**config.mk**
```make
export PLATFORM = asap7
export DESIGN_NAME = reg_file16_wb
export DESIGN_NICKNAME = d
export VERILOG_FILES = /design/src/rtl/ssp_pkg.sv /design/src/rtl/onehot16_encoder.sv /design/src/rtl/reg_file16_wb.sv
export SDC_FILE = /design/constraint.sdc
export NUM_CORES = 1
export LEC_CHECK = 0
export BUFFER_PORTS_ARGS = -buffer_cell BUFx2_ASAP7_75t_R
export CORE_UTILIZATION = 40
export CORNER = TC
export DETAILED_ROUTE_END_ITERATION = 8
export HOLD_SLACK_MARGIN = 8.0
export SYNTH_ARGS = -nofsm -noshare
export SYNTH_HDL_FRONTEND = slang
export SYNTH_SLANG_ARGS = --single-unit
```
**constraint.sdc**
```tcl
# times in ps, capacitances in fF
create_clock -name clk -period 1185 [get_ports clk]
set_clock_uncertainty 15 [all_clocks]
set_input_delay 59.25 -clock clk [delete_from_list [all_inputs] [get_ports clk]]
set_output_delay 59.25 -clock clk [all_outputs]
set_load 1 [all_outputs]
```
**src/rtl/ssp_pkg.sv**
```systemverilog
// ============================================================================
// Module      : ssp_pkg
// Description : Shared sizes and types for the single-stage processor
//               write-back path.
// Revision    : 1.0 - initial release
// ============================================================================
`default_nettype none

package ssp_pkg;

    localparam int NUM_REGS = 16;
    localparam int SEL_W    = 4;
    localparam int ERRCNT_W = 8;
    localparam logic [ERRCNT_W-1:0] ERRCNT_MAX = 8'd255;

    typedef logic [SEL_W-1:0] reg_idx_t;

endpackage

`default_nettype wire

```
**src/rtl/onehot16_encoder.sv**
```systemverilog
// ============================================================================
// Module      : onehot16_encoder
// Description : Combinational 16-to-4 one-hot encoder with an exactly-one-set
//               validity flag.
// Revision    : 1.0 - initial release
// ============================================================================
`default_nettype none

module onehot16_encoder
    import ssp_pkg::*;
(
    input  logic [NUM_REGS-1:0] onehot,
    output reg_idx_t            idx,
    output logic                valid
);

    logic [SEL_W:0] w_count;
    reg_idx_t       w_idx;

    // The index only matters when exactly one bit is set; otherwise it is
    // the highest set bit and is ignored downstream.
    always_comb begin
        w_idx   = '0;
        w_count = '0;
        for (int i = 0; i < NUM_REGS; i++) begin
            if (onehot[i]) begin
                w_idx   = reg_idx_t'(i);
                w_count = w_count + (SEL_W+1)'(1);
            end
        end
    end

    assign idx   = w_idx;
    assign valid = (w_count == (SEL_W+1)'(1));

endmodule

`default_nettype wire

```
**src/rtl/reg_file16_wb.sv**
```systemverilog
// ============================================================================
// Module      : reg_file16_wb
// Description : 16-entry write-back register file with a one-cycle write
//               staging register, two combinational read ports and malformed
//               write-select detection. Optional macro REGFILE_BYPASS_EN
//               forwards the staged write to the read ports.
// Revision    : 1.0 - initial release
// ============================================================================
`default_nettype none

module reg_file16_wb
    import ssp_pkg::*;
#(
    parameter int DATA_W  = 16,
    parameter int R0_ZERO = 0
)(
    input  logic                clk,
    input  logic                rst_n,
    input  logic                wr_en,
    input  logic [NUM_REGS-1:0] wr_onehot,
    input  logic [DATA_W-1:0]   wr_data,
    input  logic [SEL_W-1:0]    rd_sel_a,
    input  logic [SEL_W-1:0]    rd_sel_b,
    output logic [DATA_W-1:0]   rd_data_a,
    output logic [DATA_W-1:0]   rd_data_b,
    output logic                onehot_err,
    output logic [ERRCNT_W-1:0] err_count
);

    localparam logic c_r0_zero = (R0_ZERO != 0);

    logic [DATA_W-1:0]   r_regs [NUM_REGS];
    logic                r_pend_valid;
    reg_idx_t            r_pend_idx;
    logic [DATA_W-1:0]   r_pend_data;
    logic                r_onehot_err;
    logic [ERRCNT_W-1:0] r_err_count;

    reg_idx_t            w_enc_idx;
    logic                w_enc_valid;
    logic                w_bad_req;

    onehot16_encoder u_enc (
        .onehot (wr_onehot),
        .idx    (w_enc_idx),
        .valid  (w_enc_valid)
    );

    assign w_bad_req = wr_en && !w_enc_valid;

    always_ff @(posedge clk or negedge rst_n) begin
        if (!rst_n) begin
            r_pend_valid <= 1'b0;
            r_pend_idx   <= '0;
            r_pend_data  <= '0;
            r_onehot_err <= 1'b0;
            r_err_count  <= '0;
        end else begin
            r_pend_valid <= wr_en && w_enc_valid;
            if (wr_en && w_enc_valid) begin
                r_pend_idx  <= w_enc_idx;
                r_pend_data <= wr_data;
            end
            r_onehot_err <= w_bad_req;
            if (w_bad_req && (r_err_count != ERRCNT_MAX)) begin
                r_err_count <= r_err_count + ERRCNT_W'(1);
            end
        end
    end

    // Commit of the staged write shares the edge with staging of the next one.
    always_ff @(posedge clk or negedge rst_n) begin
        if (!rst_n) begin
            for (int i = 0; i < NUM_REGS; i++) begin
                r_regs[i] <= '0;
            end
        end else if (r_pend_valid && !(c_r0_zero && (r_pend_idx == '0))) begin
            r_regs[r_pend_idx] <= r_pend_data;
        end
    end

    logic [SEL_W-1:0]  w_sel  [2];
    logic [DATA_W-1:0] w_rd   [2];

    assign w_sel[0] = rd_sel_a;
    assign w_sel[1] = rd_sel_b;

    generate
        for (genvar p = 0; p < 2; p++) begin : g_rd_port
            always_comb begin
                w_rd[p] = r_regs[w_sel[p]];
`ifdef REGFILE_BYPASS_EN
                if (r_pend_valid && (r_pend_idx == w_sel[p])) begin
                    w_rd[p] = r_pend_data;
                end
`endif
                if (c_r0_zero && (w_sel[p] == '0)) begin
                    w_rd[p] = '0;
                end
            end
        end
    endgenerate

    assign rd_data_a  = w_rd[0];
    assign rd_data_b  = w_rd[1];
    assign onehot_err = r_onehot_err;
    assign err_count  = r_err_count;

endmodule

`default_nettype wire

```
# [Word level (Yosys, flattened, before mapping)]
# Index checks and enable logic that the tools add are counted.
[totals] elab_cells=91 output_inout_bits=41 reg_bits=286
[op_classes] muxes=40 bitwise_logic=3 reduce_logical=5 n_lt_le_gt_ge=4 addsub=16 eq_ne=2
[op_table] op="256-bit bitwise mux" n=1
[op_table] op="16-bit binary-select mux with 4-bit select" n=2
[op_table] op="16-bit 2-to-1 mux" n=5
[op_table] op="5-bit 2-to-1 mux" n=15
[op_table] op="5-bit by 1-bit adder with 5-bit output (second input constant)" n=14
[op_table] op="16-bit demux with 4-bit select" n=1
[op_table] op="4-bit 2-to-1 mux" n=8
[op_table] op="5-bit greater-or-equal comparator (second input constant)" n=3
[op_table] op="4-bit inverter with 5-bit output" n=3
[op_table] op="3-bit 2-to-1 mux" n=4
[op_table] op="8-bit by 1-bit adder with 8-bit output (second input constant)" n=1
[op_table] op="8-bit inequality test (second input constant)" n=1
[op_table] op="5-bit by 1-bit == test with 1-bit output (second input constant)" n=1
[op_table] op="5-bit by 1-bit less-than comparator with 1-bit output (second input constant)" n=1
[op_table] op="1-bit logical AND" n=4
[op_table] op="2-bit 2-to-1 mux" n=2
[op_table] op="1-bit by 1-bit adder with 2-bit output (second input constant)" n=1
[op_table] op="1-bit 2-to-1 mux" n=2
[op_table] op="1-bit zero test" n=1

# [Depth between registers and ports, before layout]
# Gate-level depths: netlist of run 1.
[depth] depth_word=35 depth_mapped=18 depth_no_buf=15

# [Hierarchy]
# From an unflattened synthesis of run 1, not the netlist that was laid out.
[unflattened] cells_unflattened=1977 hier_area_um2=271.815
[modules_own_cells] mod="reg_file16_wb" area_per_inst_um2=256.783 seq_area_each_um2=108.417 n_inst=1 cells_per_inst=1829
[modules_own_cells] mod="onehot16_encoder" area_per_inst_um2=15.032 seq_area_each_um2=0.000 n_inst=1 cells_per_inst=148

# [Worst setup path before layout of run 1]
# No wires, ideal clock.
[synth_timing] path_type="input to register" from="input port wr_onehot[3]" to="register r_pend_idx[3]" path_buffers=3 stages=17 path_slack_ps=504.8 arrival_time_ps=646.4 setup_time_ps=18.9 required_ps=1151.1 path_cell_list="BUFx6f -> XOR2x1 -> XNOR2x1 -> XNOR2x1 -> XNOR2x2 -> FAx1 -> XOR2x2 -> XNOR2x2 -> XNOR2x2 -> XNOR2x2 -> OA21x2 -> OAI21x1 -> AND3x1 -> AND4x1 -> BUFx6f -> BUFx3 -> OA21x2"
[synth_via] elab_chain_cells=27
[synth_lines] element="start, declared" line="reg_file16_wb.sv:20" source="input logic [NUM_REGS-1:0] wr_onehot,"
[synth_lines] element="5-bit 2-to-1 mux (*)" line="onehot16_encoder.sv:26" source="if (onehot[i]) begin"
[synth_lines] element="5-bit by 1-bit adder with 5-bit output" line="onehot16_encoder.sv:28" source="w_count = w_count + (SEL_W+1)'(1);"
[synth_lines] element="5-bit 2-to-1 mux (*)" line="onehot16_encoder.sv:26"
[synth_lines] element="5-bit by 1-bit adder with 5-bit output" line="onehot16_encoder.sv:28"
[synth_lines] element="5-bit 2-to-1 mux (*)" line="onehot16_encoder.sv:26"
[synth_lines] element="5-bit by 1-bit adder with 5-bit output" line="onehot16_encoder.sv:28"
[synth_lines] element="5-bit 2-to-1 mux (*)" line="onehot16_encoder.sv:26"
[synth_lines] element="5-bit by 1-bit adder with 5-bit output" line="onehot16_encoder.sv:28"
[synth_lines] element="[11 not listed]"
[synth_lines] element="5-bit by 1-bit adder with 5-bit output" line="onehot16_encoder.sv:28"
[synth_lines] element="5-bit 2-to-1 mux (*)" line="onehot16_encoder.sv:26"
[synth_lines] element="5-bit by 1-bit adder with 5-bit output" line="onehot16_encoder.sv:28"
[synth_lines] element="5-bit 2-to-1 mux (*)" line="onehot16_encoder.sv:26"
[synth_lines] element="5-bit by 1-bit adder with 5-bit output" line="onehot16_encoder.sv:28"
[synth_lines] element="5-bit 2-to-1 mux (*)" line="onehot16_encoder.sv:26"
[synth_lines] element="5-bit by 1-bit == test with 1-bit output (*)" line="onehot16_encoder.sv:34" source="assign valid = (w_count == (SEL_W+1)'(1));"
[synth_lines] element="1-bit logical AND (*)" line="reg_file16_wb.sv:60" source="if (wr_en && w_enc_valid) begin"
[synth_lines] element="end signal, assigned" line="reg_file16_wb.sv:61" source="r_pend_idx <= w_enc_idx;"
[synth_lines] element="end, declared" line="reg_file16_wb.sv:34" source="reg_idx_t r_pend_idx;"
# Mark *: on every way between the ends. The rest lies on a longest branch, timed or not.
# A chain may end at the register's enable or synchronous reset.

# [Final worst setup path of run 1]
[layout_timing] from="input port wr_onehot[3]" to="register r_pend_idx[0]"
[layout_via] elab_chain_cells=27
[layout_lines] element="5-bit 2-to-1 mux" line="onehot16_encoder.sv:26"
[layout_lines] element="5-bit by 1-bit adder with 5-bit output" line="onehot16_encoder.sv:28"
[layout_lines] element="5-bit 2-to-1 mux" line="onehot16_encoder.sv:26"
[layout_lines] element="5-bit by 1-bit adder with 5-bit output" line="onehot16_encoder.sv:28"
[layout_lines] element="5-bit 2-to-1 mux" line="onehot16_encoder.sv:26"
[layout_lines] element="5-bit by 1-bit adder with 5-bit output" line="onehot16_encoder.sv:28"
[layout_lines] element="5-bit 2-to-1 mux" line="onehot16_encoder.sv:26"
[layout_lines] element="5-bit by 1-bit adder with 5-bit output" line="onehot16_encoder.sv:28"
[layout_lines] element="[11 not listed]"
[layout_lines] element="5-bit by 1-bit adder with 5-bit output" line="onehot16_encoder.sv:28"
[layout_lines] element="5-bit 2-to-1 mux" line="onehot16_encoder.sv:26"
[layout_lines] element="5-bit by 1-bit adder with 5-bit output" line="onehot16_encoder.sv:28"
[layout_lines] element="5-bit 2-to-1 mux" line="onehot16_encoder.sv:26"
[layout_lines] element="5-bit by 1-bit adder with 5-bit output" line="onehot16_encoder.sv:28"
[layout_lines] element="5-bit 2-to-1 mux" line="onehot16_encoder.sv:26"
[layout_lines] element="5-bit by 1-bit == test with 1-bit output" line="onehot16_encoder.sv:34"
[layout_lines] element="1-bit logical AND" line="reg_file16_wb.sv:60"
# Parallel ways exist; a longest one is shown, timed or not.

==> impl_metrics.env, run 1 <==
export IMPL_status="complete, no violations"
export IMPL_final_max_slew_viol_count=0
export IMPL_max_cap_viol_count=0
export IMPL_period_share_pct=59.1
export IMPL_critPathRequiredTime_ps=1232
export IMPL_htreeDepth=1
export IMPL_clk_latency_ps=89
export IMPL_numCtsBuffers=19
export IMPL_cts_path_max_buffers=3
export IMPL_ctsHoldBuffers=43
export IMPL_synth_compound_area_share_pct=28.4
export IMPL_critPathCaptureType="flop"
export IMPL_critPathLaunch="wr_onehot[3]"
export IMPL_drc=0
export IMPL_yosysUniqueCellTypes=34
export IMPL_cts_setup_buffers=0
export IMPL_die_area_um2=790
export IMPL_synth_xor_area_share_pct=1.25
export IMPL_postSynthAreaPerCell_um2=0.131
export IMPL_criticalPathCategory="primary input to flop"
export IMPL_wire_per_inst_um=2.77
export IMPL_gp_congestion=0.571
export IMPL_ys_warnings_count=1
export IMPL_drt_iter0_drc=574
export IMPL_clkPwrFrac_pct=32.0
export IMPL_core_area_um2=675
export IMPL_rsz0062_at_grt="false"
export IMPL_wirelength_mm=7.20
export IMPL_fin_nets=2396
export IMPL_path_clk_slew_ps=16
export IMPL_ys_seq_area_share_pct=39.8
export IMPL_pwr_share_seq_pct=41.5
export IMPL_fmaxAchievable_ghz=1.43
export IMPL_period_minus_slack_ps=701
export IMPL_finalHoldViolCount=0
export IMPL_total_power_uw=722
export IMPL_std_cell_rows=96
export IMPL_cts_tree="done"
export IMPL_clkSinkCount=286
export IMPL_synth_seq_cells=286
export IMPL_ant_nets=0
export IMPL_via_per_inst=7.84
export IMPL_switching_share_pct=40.0
export IMPL_grt_first_pass_wirelength_mm=10.5
export IMPL_via_count=20400
export IMPL_cts_root_buffer="BUFx8"
export IMPL_fin_tns_setup_ps=0
export IMPL_synth_comb_area_leader="compound AO/OA/AOI/OAI gates"
export IMPL_syn_inst=2087
export IMPL_p_int_uw=433
export IMPL_min_path_type="primary input to asynchronous set/reset pin"
export IMPL_placed_area_um2=286
export IMPL_grt_usage_pct=10.6
export IMPL_diodes=0
export IMPL_switchingPower_uw=289
export IMPL_place_inst=2525
export IMPL_p_per_area_mw_per_mm2=2430
export IMPL_yosys_area_share_simple_pct=22.1
export IMPL_io_pins=84
export IMPL_r2r_cells=4
export IMPL_worst_setup_path_start_kind="primary input"
export IMPL_die_width_um=28.1
export IMPL_synth_cell_area_um2=273
export IMPL_ir_drop_v=0.000959
export IMPL_syn2layout_area_growth_pct=9.05
export IMPL_portBuffers=83
export IMPL_setup_viol=0
export IMPL_timing_rr_start="r_pend_idx[2]"
export IMPL_rr_endpoint="r_regs[62]"
export IMPL_first_pass_iters=6
export IMPL_pwr_share_comb_pct=26.5
export IMPL_worst_path_max_fanout=37
export IMPL_fin_area_um2=297
export IMPL_grt_max_degree=116
export IMPL_hpwl_mm=4.43
export IMPL_fin_cells=2605
export IMPL_worstPathArrival_ps=748
export IMPL_initial_core_util_pct=40.4
export IMPL_tightest_slew_ps=223
export IMPL_grt_overflow_total=0
export IMPL_p_leak_uw=0.229
export IMPL_die_h_um=28.1
export IMPL_slew_headroom_pct=30.2
export IMPL_yosys_area_share_adder_pct=0.267
export IMPL_grt_pass1_vias=17400
export IMPL_reg2reg_setup_slack_ps=805
export IMPL_drive_gt1_share_pct=31.9
==> sequential cells by signal, indices dropped and copies added (netlist names) <==
signal	flops
err_count	8
r_pend_idx	4
r_pend_data	16
r_pend_valid	1
r_regs	256
onehot_err	1
==> kinds of logic (layout without fill, tap and decap cells) <==
family          after synthesis  in the layout
buf+inv                     363            355
xor+xnor                     21             21
flops                       286            286
simple gates                685            685
fa+ha+maj                     5              5
other cells                   1            286
compound gates              726            726
==> cell type report <==
class	count	area, um^2
Fill cell	3511	377
Multi-Input combinational cell	1437	142
Sequential cell	286	108
Timing Repair Buffer	154	12.6
Tie cell	286	12.5
Inverter	168	7.36
Tap cell	241	7.03
Clock buffer	25	6.53
Clock inverter	8	0.962
==> cells in the final DEF, fill, tap and decap left out, types with 3 or more instances in the layout <==
| cell type | instances |
|---|---|
| OA211x2 | 229 |
| INVx3 | 3 |
| OR2x2 | 7 |
| BUFx16f | 16 |
| AND4x1 | 7 |
| AO21x1 | 178 |
| XOR2x2 | 3 |
| BUFx6f | 6 |
| AND2x2 | 132 |
| OR3x1 | 79 |
| AOI211x1 | 3 |
| XNOR2x2 | 15 |
| AOI21x1 | 136 |
| BUFx2 | 125 |
| AO21x2 | 10 |
| OR4x1 | 9 |
| MAJx2 | 4 |
| DFFASRHQNx1 | 286 |
| OA21x2 | 165 |
| INVx5 | 3 |
| INVx1 | 167 |
| BUFx8 | 8 |
| AND3x1 | 16 |
| BUFx3 | 18 |
| NOR2x1 | 98 |
| NAND2x1 | 333 |
| BUFx4 | 4 |
| TIEHIx1 | 286 |
==> routing by layer <==
layer	wire [um]	share of wire (%)	vias up	global-route usage (%)
M5	130	1.8	0	1.35
M6	0	0	0	0
M2	2670	37	11800	25.9
M1	-	-	7248	-
M4	804	11	132	2.40
M7	0	0	-	0
M3	3600	50	1293	22.0
==> Yosys cell counts (all sizes together) <==
cell,instances,share of area [%]
NOR2,98,3.1
AND3,16,0.51
XOR2,4,0.24
TIEHI,1,0.016
OR5,1,0.043
AND2,132,4.2
BUF,195,5.5
AO31,2,0.17
AND5,2,0.086
NAND2,333,11
OAI21,2,0.086
AOI211,3,0.19
INV,168,2.7
XNOR2,17,1.0
AO21,188,6.1
AOI21,136,5.8
MAJ,4,0.19
OA21,165,6.2
FA,1,0.075
OAI22,1,0.053
OA211,229,9.8
AND4,7,0.26
OR4,9,0.34
OR3,79,2.5
DFFASRHQN,286,40
NAND3,1,0.059
OR2,7,0.22
==> power groups by stage <==
stage | Sequential (uW) | Clock, uW | Combinational [uW]
after global routing | 304 | 241 | 200
after CTS | 301 | 232 | 191
after detailed placement | 306 | 0 | 186
after global placement | 305 | 0 | 184
after floorplan | 235 | 0 | 220
final | 300 | 231 | 191
==> critical path, stage by stage <==
cell and delay, ps:
BUFx2 26, XOR2x1 33, XNOR2x1 35, XNOR2x1 41, XNOR2x2 46, FAx1 103
AND2x2 55, OR3x1 37, OR3x1 31, AND5x1 22, AND2x2 20, XNOR2x2 35
XNOR2x2 38, AND4x1 17, BUFx3 50, OA211x2 61, BUFx2 21, AOI21x1 12
==> metrics by stage <==
stage / hold slack (ps) / utilization [%] / setup WS [ps]
6_report: 9.42 / 44.1 / 484
5_1_grt: 8.76 / 44.1 / 469
4_1_cts: 8.35 / 44.0 / 493
3_5_place_dp: 50.8 / 42.4 / 416
3_3_place_gp: 50.2 / 42.4 / 422
2_1_floorplan: 23.1 / - / 505
==> how the worst max path moves through the flow <==
stage,slack [ps],cells after the start,end
after global routing,469,18,r_pend_idx[0]
after floorplan,505,17,r_pend_idx[3]
final,484,18,r_pend_idx[0]
after detailed placement,416,17,r_pend_idx[2]
after global placement,422,17,r_pend_idx[2]
after CTS,493,18,r_pend_idx[0]
Power figures use the tool's default switching activity.
==> run 2, diff against run 1 <==
--- a/config.mk
+++ b/config.mk
@@ -5,6 +5,7 @@
 export SDC_FILE = /design/constraint.sdc
 export NUM_CORES = 1
 export LEC_CHECK = 0
+export ABC_AREA = 1
 export BUFFER_PORTS_ARGS = -buffer_cell BUFx2_ASAP7_75t_R
 export CORE_UTILIZATION = 40
 export CORNER = TC
==> constraint.sdc (replaced) <==
# times in ps, capacitances in fF
create_clock -name clk -period 700 [get_ports clk]
set_clock_uncertainty 15 [all_clocks]
set_input_delay 35 -clock clk [delete_from_list [all_inputs] [get_ports clk]]
set_output_delay 35 -clock clk [all_outputs]
set_load 1 [all_outputs]
==> impl_metrics.env, run 2 <==
export IMPL_largest_register_ffs=256
export IMPL_switching_share_pct=40.1
export IMPL_place_inst=2452
export IMPL_p_per_area_mw_per_mm2=3950
export IMPL_grt_pass1_vias=18100
export IMPL_ir_drop_v=0.00173
export IMPL_post_place_ws_ps=-12.8
export IMPL_critPathRequiredTime_ps=755
export IMPL_reg2reg_setup_slack_ps=288
export IMPL_clk_latency_ps=90
export IMPL_largest_register="r_regs"
export IMPL_io_pins=84
export IMPL_clkSinkCount=286
export IMPL_final_max_slew_viol_count=104
export IMPL_synth_async_reset_ratio_pct=100
export IMPL_portBuffers=83
export IMPL_grt_busiest_layer="M2"
export IMPL_setup_slack_ps=61.5
export IMPL_fmaxAchievable_ghz=1.57
export IMPL_r2r_cells=5
export IMPL_synth_cell_area_um2=263
export IMPL_p_leak_uw=0.201
export IMPL_drive_gt1_share_pct=12.7
export IMPL_die_width_um=27.7
export IMPL_criticalPathCategory="primary input to flop"
export IMPL_worst_setup_path_start_kind="primary input"
export IMPL_finalHoldViolCount=0
export IMPL_grtUsagem3_pct=23.3
export IMPL_layout_commonest_cell="AO21x1"
export IMPL_critPathCaptureType="flop"
export IMPL_core_area_um2=650
export IMPL_wire_per_inst_um=2.83
export IMPL_path_clk_slew_ps=19
export IMPL_yosysUniqueCellTypes=35
export IMPL_cts_tree="done"
export IMPL_switchingPower_uw=464
export IMPL_m2_usage_pct=27.8
export IMPL_cts_setup_buffers=0
export IMPL_grt_overflow_total=0
export IMPL_tightest_slew_ps=438
export IMPL_final_cell_mix="AO21x1 (595), NOR2x1 (302), DFFASRHQNx1 (286), TIEHIx1 (286), AOI21x1 (203)"
export IMPL_fin_cells=2560
export IMPL_fin_nets=2359
export IMPL_diodes=0
export IMPL_syn_inst=1986
export IMPL_synth_ff_type="DFFASRHQNx1"
export IMPL_ys_top_cells_by_area="DFFASRHQNx1 (41%), AO21x1 (20%), NOR2x1 (10%)"
export IMPL_synthMostInstantiatedCell="AO21x1"
export IMPL_period_minus_slack_ps=639
export IMPL_gp_congestion=0.561
export IMPL_pwr_share_comb_pct=34.9
export IMPL_worst_path_max_fanout=26
export IMPL_setup_viol=0
export IMPL_htreeDepth=1
export IMPL_die_area_um2=765
export IMPL_cts_root_buffer="BUFx8"
export IMPL_status="finished with violations"
export IMPL_first_pass_iters=4
export IMPL_ys_seq_area_share_pct=41.2
export IMPL_p_int_uw=692
export IMPL_grt_usage_pct=11.2
export IMPL_via_per_inst=7.98
export IMPL_clkPwrFrac_pct=33.3
export IMPL_syn2layout_area_growth_pct=11.2
export IMPL_grt_first_pass_wirelength_mm=10.7
export IMPL_slew_headroom_pct=-36.8
export IMPL_ant_nets=0
export IMPL_std_cell_rows=94
export IMPL_yosysTopAreaCell="DFFASRHQNx1"
export IMPL_rsz0062_at_grt="false"
export IMPL_drt_iter0_drc=454
export IMPL_postSynthAreaPerCell_um2=0.133
export IMPL_die_h_um=27.7
export IMPL_synth_seq_cells=286
export IMPL_min_path_type="primary input to asynchronous set/reset pin"
export IMPL_numCtsBuffers=18
export IMPL_period_share_pct=91.2
export IMPL_cts_path_max_buffers=3
export IMPL_gr_usage_m4_pct=1.76
export IMPL_worstPathArrival_ps=694
export IMPL_violations="max-slew violations"
export IMPL_via_count=20400
export IMPL_grt_max_degree=149
export IMPL_wirelength_mm=7.24
export IMPL_max_cap_viol_count=0
export IMPL_pwr_share_seq_pct=31.8
export IMPL_hold_ws_ps=8.53
export IMPL_hpwl_mm=4.11
export IMPL_synth_top_area_share_pct=41.2
export IMPL_total_power_uw=1160
export IMPL_drc=0
export IMPL_initial_core_util_pct=40.5
export IMPL_synthTopCellsByCount="AO21x1 (595), NOR2x1 (302), DFFASRHQNx1 (286)"
export IMPL_ys_warnings_count=1
==> run 2: cell count changes after synthesis, sizes merged, moves of 32 or more <==
cell and change:
OAI21 +41, AO21 +407, OA21 -151, AOI21 +67, AO32 +32, AND2 -120
NOR2 +212, INV -83, OA211 -228, NAND2 -284
==> run 2: stage by stage <==
stage                     setup TNS (ps)  utilization, %  instance area, um^2
after floorplan                        0               -                  276
after global placement             -42.6            43.1                  280
after detailed placement            -137            43.1                  280
after CTS                              0            45.1                  293
after global routing                   0            45.1                  293
final                                  0            45.1                  293
==> run 2: layer usage <==
metal	wire length [um]	vias to the layer above	share of wire (%)
M1	-	7181	-
M2	2670	11700	37
M3	3610	1453	50
M4	829	102	11
M5	133	0	1.8
M6	0	0	0
M7	0	-	0
==> run 2: power by group through the flow <==
stage | sequential [uW] | clock (uW) | combinational (uW)
5_1_grt | 370 | 401 | 423
3_3_place_gp | 375 | 0 | 377
2_1_floorplan | 372 | 0 | 315
6_report | 368 | 385 | 403
3_5_place_dp | 376 | 0 | 380
4_1_cts | 368 | 387 | 401
==> run 2: cells by family after synthesis <==
family | synth area share [%]
AO/OA/AOI/OAI | 32.8
XOR/XNOR | 1.11
adder cells (fa/ha/maj) | 0.0775
buffers and inverters | 6.46
flip-flops | 41.2
other | 0.0166
AND/OR/NAND/NOR | 18.4
==> run 2: critical path: stages <==
cell and delay [ps]:
BUFx2 25, XOR2x2 44, NAND2x2 15, AOI21x1 21, OAI21x1 17, AOI21x1 21
NOR2x1 19, INVx1 15, FAx1 57, XOR2x2 46, XOR2x2 33, XOR2x1 30
XOR2x2 39, XOR2x2 31, XOR2x2 36, INVx1 10, AOI21x1 14, NOR2x1 14
NAND2x1 23, NOR3x2 27, NAND3x2 22, BUFx6f 37, NAND2x1 19, OAI21x1 12
BUFx2 21
==> run 2: final timing paths <==
check	startpoint	endpoint
worst max register to register	r_pend_idx[3]	r_regs[66]
worst min-delay path	rst_n	r_regs[111]
min in group clk	wr_en	r_pend_valid
worst max-delay path	wr_onehot[0]	r_pend_data[5]
worst min register to register	err_count[2]	err_count[2]
max in group asynchronous	rst_n	r_regs[241]
==> run 2: area by class of cell <==
class,count,area [um^2]
fillers,3233,357
multi-input cells,1437,138
flip-flops and latches,286,108
repair buffers,201,16.0
tie cells,286,12.5
well taps,236,6.88
clock buffers,24,6.62
inverters,85,3.88
clock inverters,5,0.671
==> run 2: what timing repair did <==
| item | 4_1_cts | 5_1_grt |
|---|---|---|
| hold buffers | 79 | 0 |
| hold endpoints to repair | 105 | 0 |
| setup endpoints to repair | 0 | 0 |
==> run 3, diff against run 2 <==
--- a/config.mk
+++ b/config.mk
@@ -11,6 +11,7 @@
 export CORNER = TC
 export DETAILED_ROUTE_END_ITERATION = 8
 export HOLD_SLACK_MARGIN = 8.0
+export MAX_ROUTING_LAYER = M5
 export SYNTH_ARGS = -nofsm -noshare
 export SYNTH_HDL_FRONTEND = slang
 export SYNTH_SLANG_ARGS = --single-unit
==> impl_metrics.env, run 3 (synthesis gave the netlist of run 2 again) <==
export IMPL_portBuffers=83
export IMPL_largest_register="r_regs"
export IMPL_period_share_pct=91.3
export IMPL_timing_rr_start="r_pend_idx[3]"
export IMPL_grt_usage_pct=14.6
export IMPL_rsz0062_at_grt="false"
export IMPL_die_h_um=27.7
export IMPL_status="complete, no violations"
export IMPL_route_m3_wl_mm=3.57
export IMPL_worst_setup_path_start_kind="primary input"
export IMPL_final_cell_mix="AO21x1 (595), NOR2x1 (302), DFFASRHQNx1 (286), TIEHIx1 (286), AOI21x1 (203)"
export IMPL_drive_gt1_share_pct=12.8
export IMPL_first_pass_iters=4
export IMPL_path_clk_slew_ps=16
export IMPL_worst_path_buf_inv=5
export IMPL_wire_per_inst_um=2.82
export IMPL_hold_depth=6
export IMPL_numCtsBuffers=18
export IMPL_hpwl_mm=4.10
export IMPL_largest_register_ffs=256
export IMPL_drt_iter0_drc=560
export IMPL_ir_drop_v=0.00173
export IMPL_grt_first_pass_wirelength_mm=10.8
export IMPL_initial_core_util_pct=40.5
export IMPL_drt_m2_wl_mm=2.71
export IMPL_ant_nets=0
export IMPL_cts_path_max_buffers=3
export IMPL_slowest_delay_ps=58
export IMPL_fmaxAchievable_ghz=1.56
export IMPL_diodes=0
export IMPL_core_area_um2=650
export IMPL_clk_latency_ps=89
export IMPL_slew_headroom_pct=19.2
export IMPL_layout_commonest_cell="AO21x1"
export IMPL_worst_path_max_fanout=32
export IMPL_top_layer="M5"
export IMPL_cp_slowest_cell="FAx1"
export IMPL_fin_nets=2360
export IMPL_fin_area_um2=293
export IMPL_final_max_slew_viol_count=0
export IMPL_crit_family="XOR/XNOR gates"
export IMPL_hold_end="onehot_err"
export IMPL_finalHoldViolCount=0
export IMPL_total_power_uw=1150
export IMPL_wirelength_mm=7.22
export IMPL_multi_input_area_um2=138
export IMPL_io_pins=84
export IMPL_htreeDepth=1
export IMPL_grt_overflow_total=0
export IMPL_r2r_cells=5
export IMPL_via_per_inst=8.00
export IMPL_grt_max_degree=129
export IMPL_setup_viol=0
export IMPL_crit_path_frequent_cell="XOR2x2"
export IMPL_max_cap_viol_count=0
export IMPL_min_path_type="primary input to flop"
export IMPL_worstPathArrival_ps=691
export IMPL_period_minus_slack_ps=639
export IMPL_wl_m4_um=788
export IMPL_die_width_um=27.7
export IMPL_critPathRequiredTime_ps=752
export IMPL_std_cell_rows=94
export IMPL_p_per_area_mw_per_mm2=3940
export IMPL_gp_congestion=0.620
export IMPL_rr_endpoint="r_regs[68]"
export IMPL_p_leak_uw=0.201
export IMPL_reg2reg_setup_slack_ps=280
export IMPL_clkSinkCount=286
export IMPL_critPathCaptureType="flop"
export IMPL_regArea_um2=108
export IMPL_placed_area_um2=280
export IMPL_criticalPathCategory="primary input to flop"
export IMPL_cts_root_buffer="BUFx8"
export IMPL_die_area_um2=765
export IMPL_drc=0
export IMPL_cts_tree="done"
export IMPL_hold_start="wr_en"
export IMPL_tightest_slew_ps=259
export IMPL_fillers=3288
export IMPL_grt_pass1_vias=18100
export IMPL_via_count=20500
export IMPL_syn2layout_area_growth_pct=11.2
-- run 3: cell count changes in the layout (fill, tap and decap cells not counted) --
cell	change
BUFx2	+2
INVx5	+2
BUFx10	-1
BUFx8	+1
INVx4	+1
CKINVDCx10	-1
BUFx6f	-1
INVx6	+1
-- run 3: cell type report --
| type | count | share of cell area [%] |
|---|---|---|
| clock buffer | 24 | 2.20 |
| clock inverter | 8 | 0.249 |
| inverter | 85 | 1.32 |
| multi-input combinational | 1437 | 47.1 |
| sequential | 286 | 37.0 |
| tap | 236 | 2.35 |
| tie | 286 | 4.27 |
| timing repair buffer | 202 | 5.51 |
-- run 3: report_power, final --
part	leakage (uW)	internal, uW	total [uW]	switching (uW)
registers	0.0410	341	369	27.4
logic	0.150	148	403	255
clock network	0.0109	199	383	184
total	0.201	688	1150	466
-- run 3: worst max path at each step --
| stage | endpoint | cells past startpoint | start | slack (ps) |
|---|---|---|---|---|
| after floorplan | r_pend_idx[1] | 24 | wr_onehot[2] | 20 |
| after global placement | r_pend_data[5] | 24 | wr_onehot[0] | -6 |
| after detailed placement | r_pend_data[4] | 24 | wr_onehot[0] | -13 |
| after CTS | r_pend_data[2] | 25 | wr_onehot[0] | 68 |
| after global routing | r_pend_data[5] | 25 | wr_onehot[0] | 38 |
| final | r_pend_data[4] | 25 | wr_onehot[0] | 61 |
-- run 3: worst reg2reg max path, stage delays in order (launching register included) --
cell	delay [ps]
DFFASRHQNx1	87
INVx1	47
AND3x1	133
BUFx3	80
NOR2x1	23
AO21x1	24
-- run 3: repair_timing --
action                                  4_1_cts  5_1_grt
setup buffers                                 0        0
endpoints found under the setup margin        0        0
hold buffers                                 80        0
endpoints found under the hold margin       135        0
-- run 3: metal layers --
layer,up-vias,global-route usage (%)
M2,11800,27.9
M1,7186,-
M7,-,-
M6,0,-
M3,1443,23.2
M5,0,1.45
M4,131,1.86
-- run 3: per-stage QoR --
step	hold slack (ps)	TNS [ps]	utilization (%)	setup slack [ps]	cells
3_5_place_dp	33.2	-170	43.1	-13.2	2452
4_1_cts	8.64	0	45.1	67.7	2564
5_1_grt	9.24	0	45.1	37.6	2564
3_3_place_gp	31.0	-65.8	43.1	-5.56	2452
2_1_floorplan	-1.16	0	-	19.5	2271
6_report	13.5	0	45.1	61.0	2564
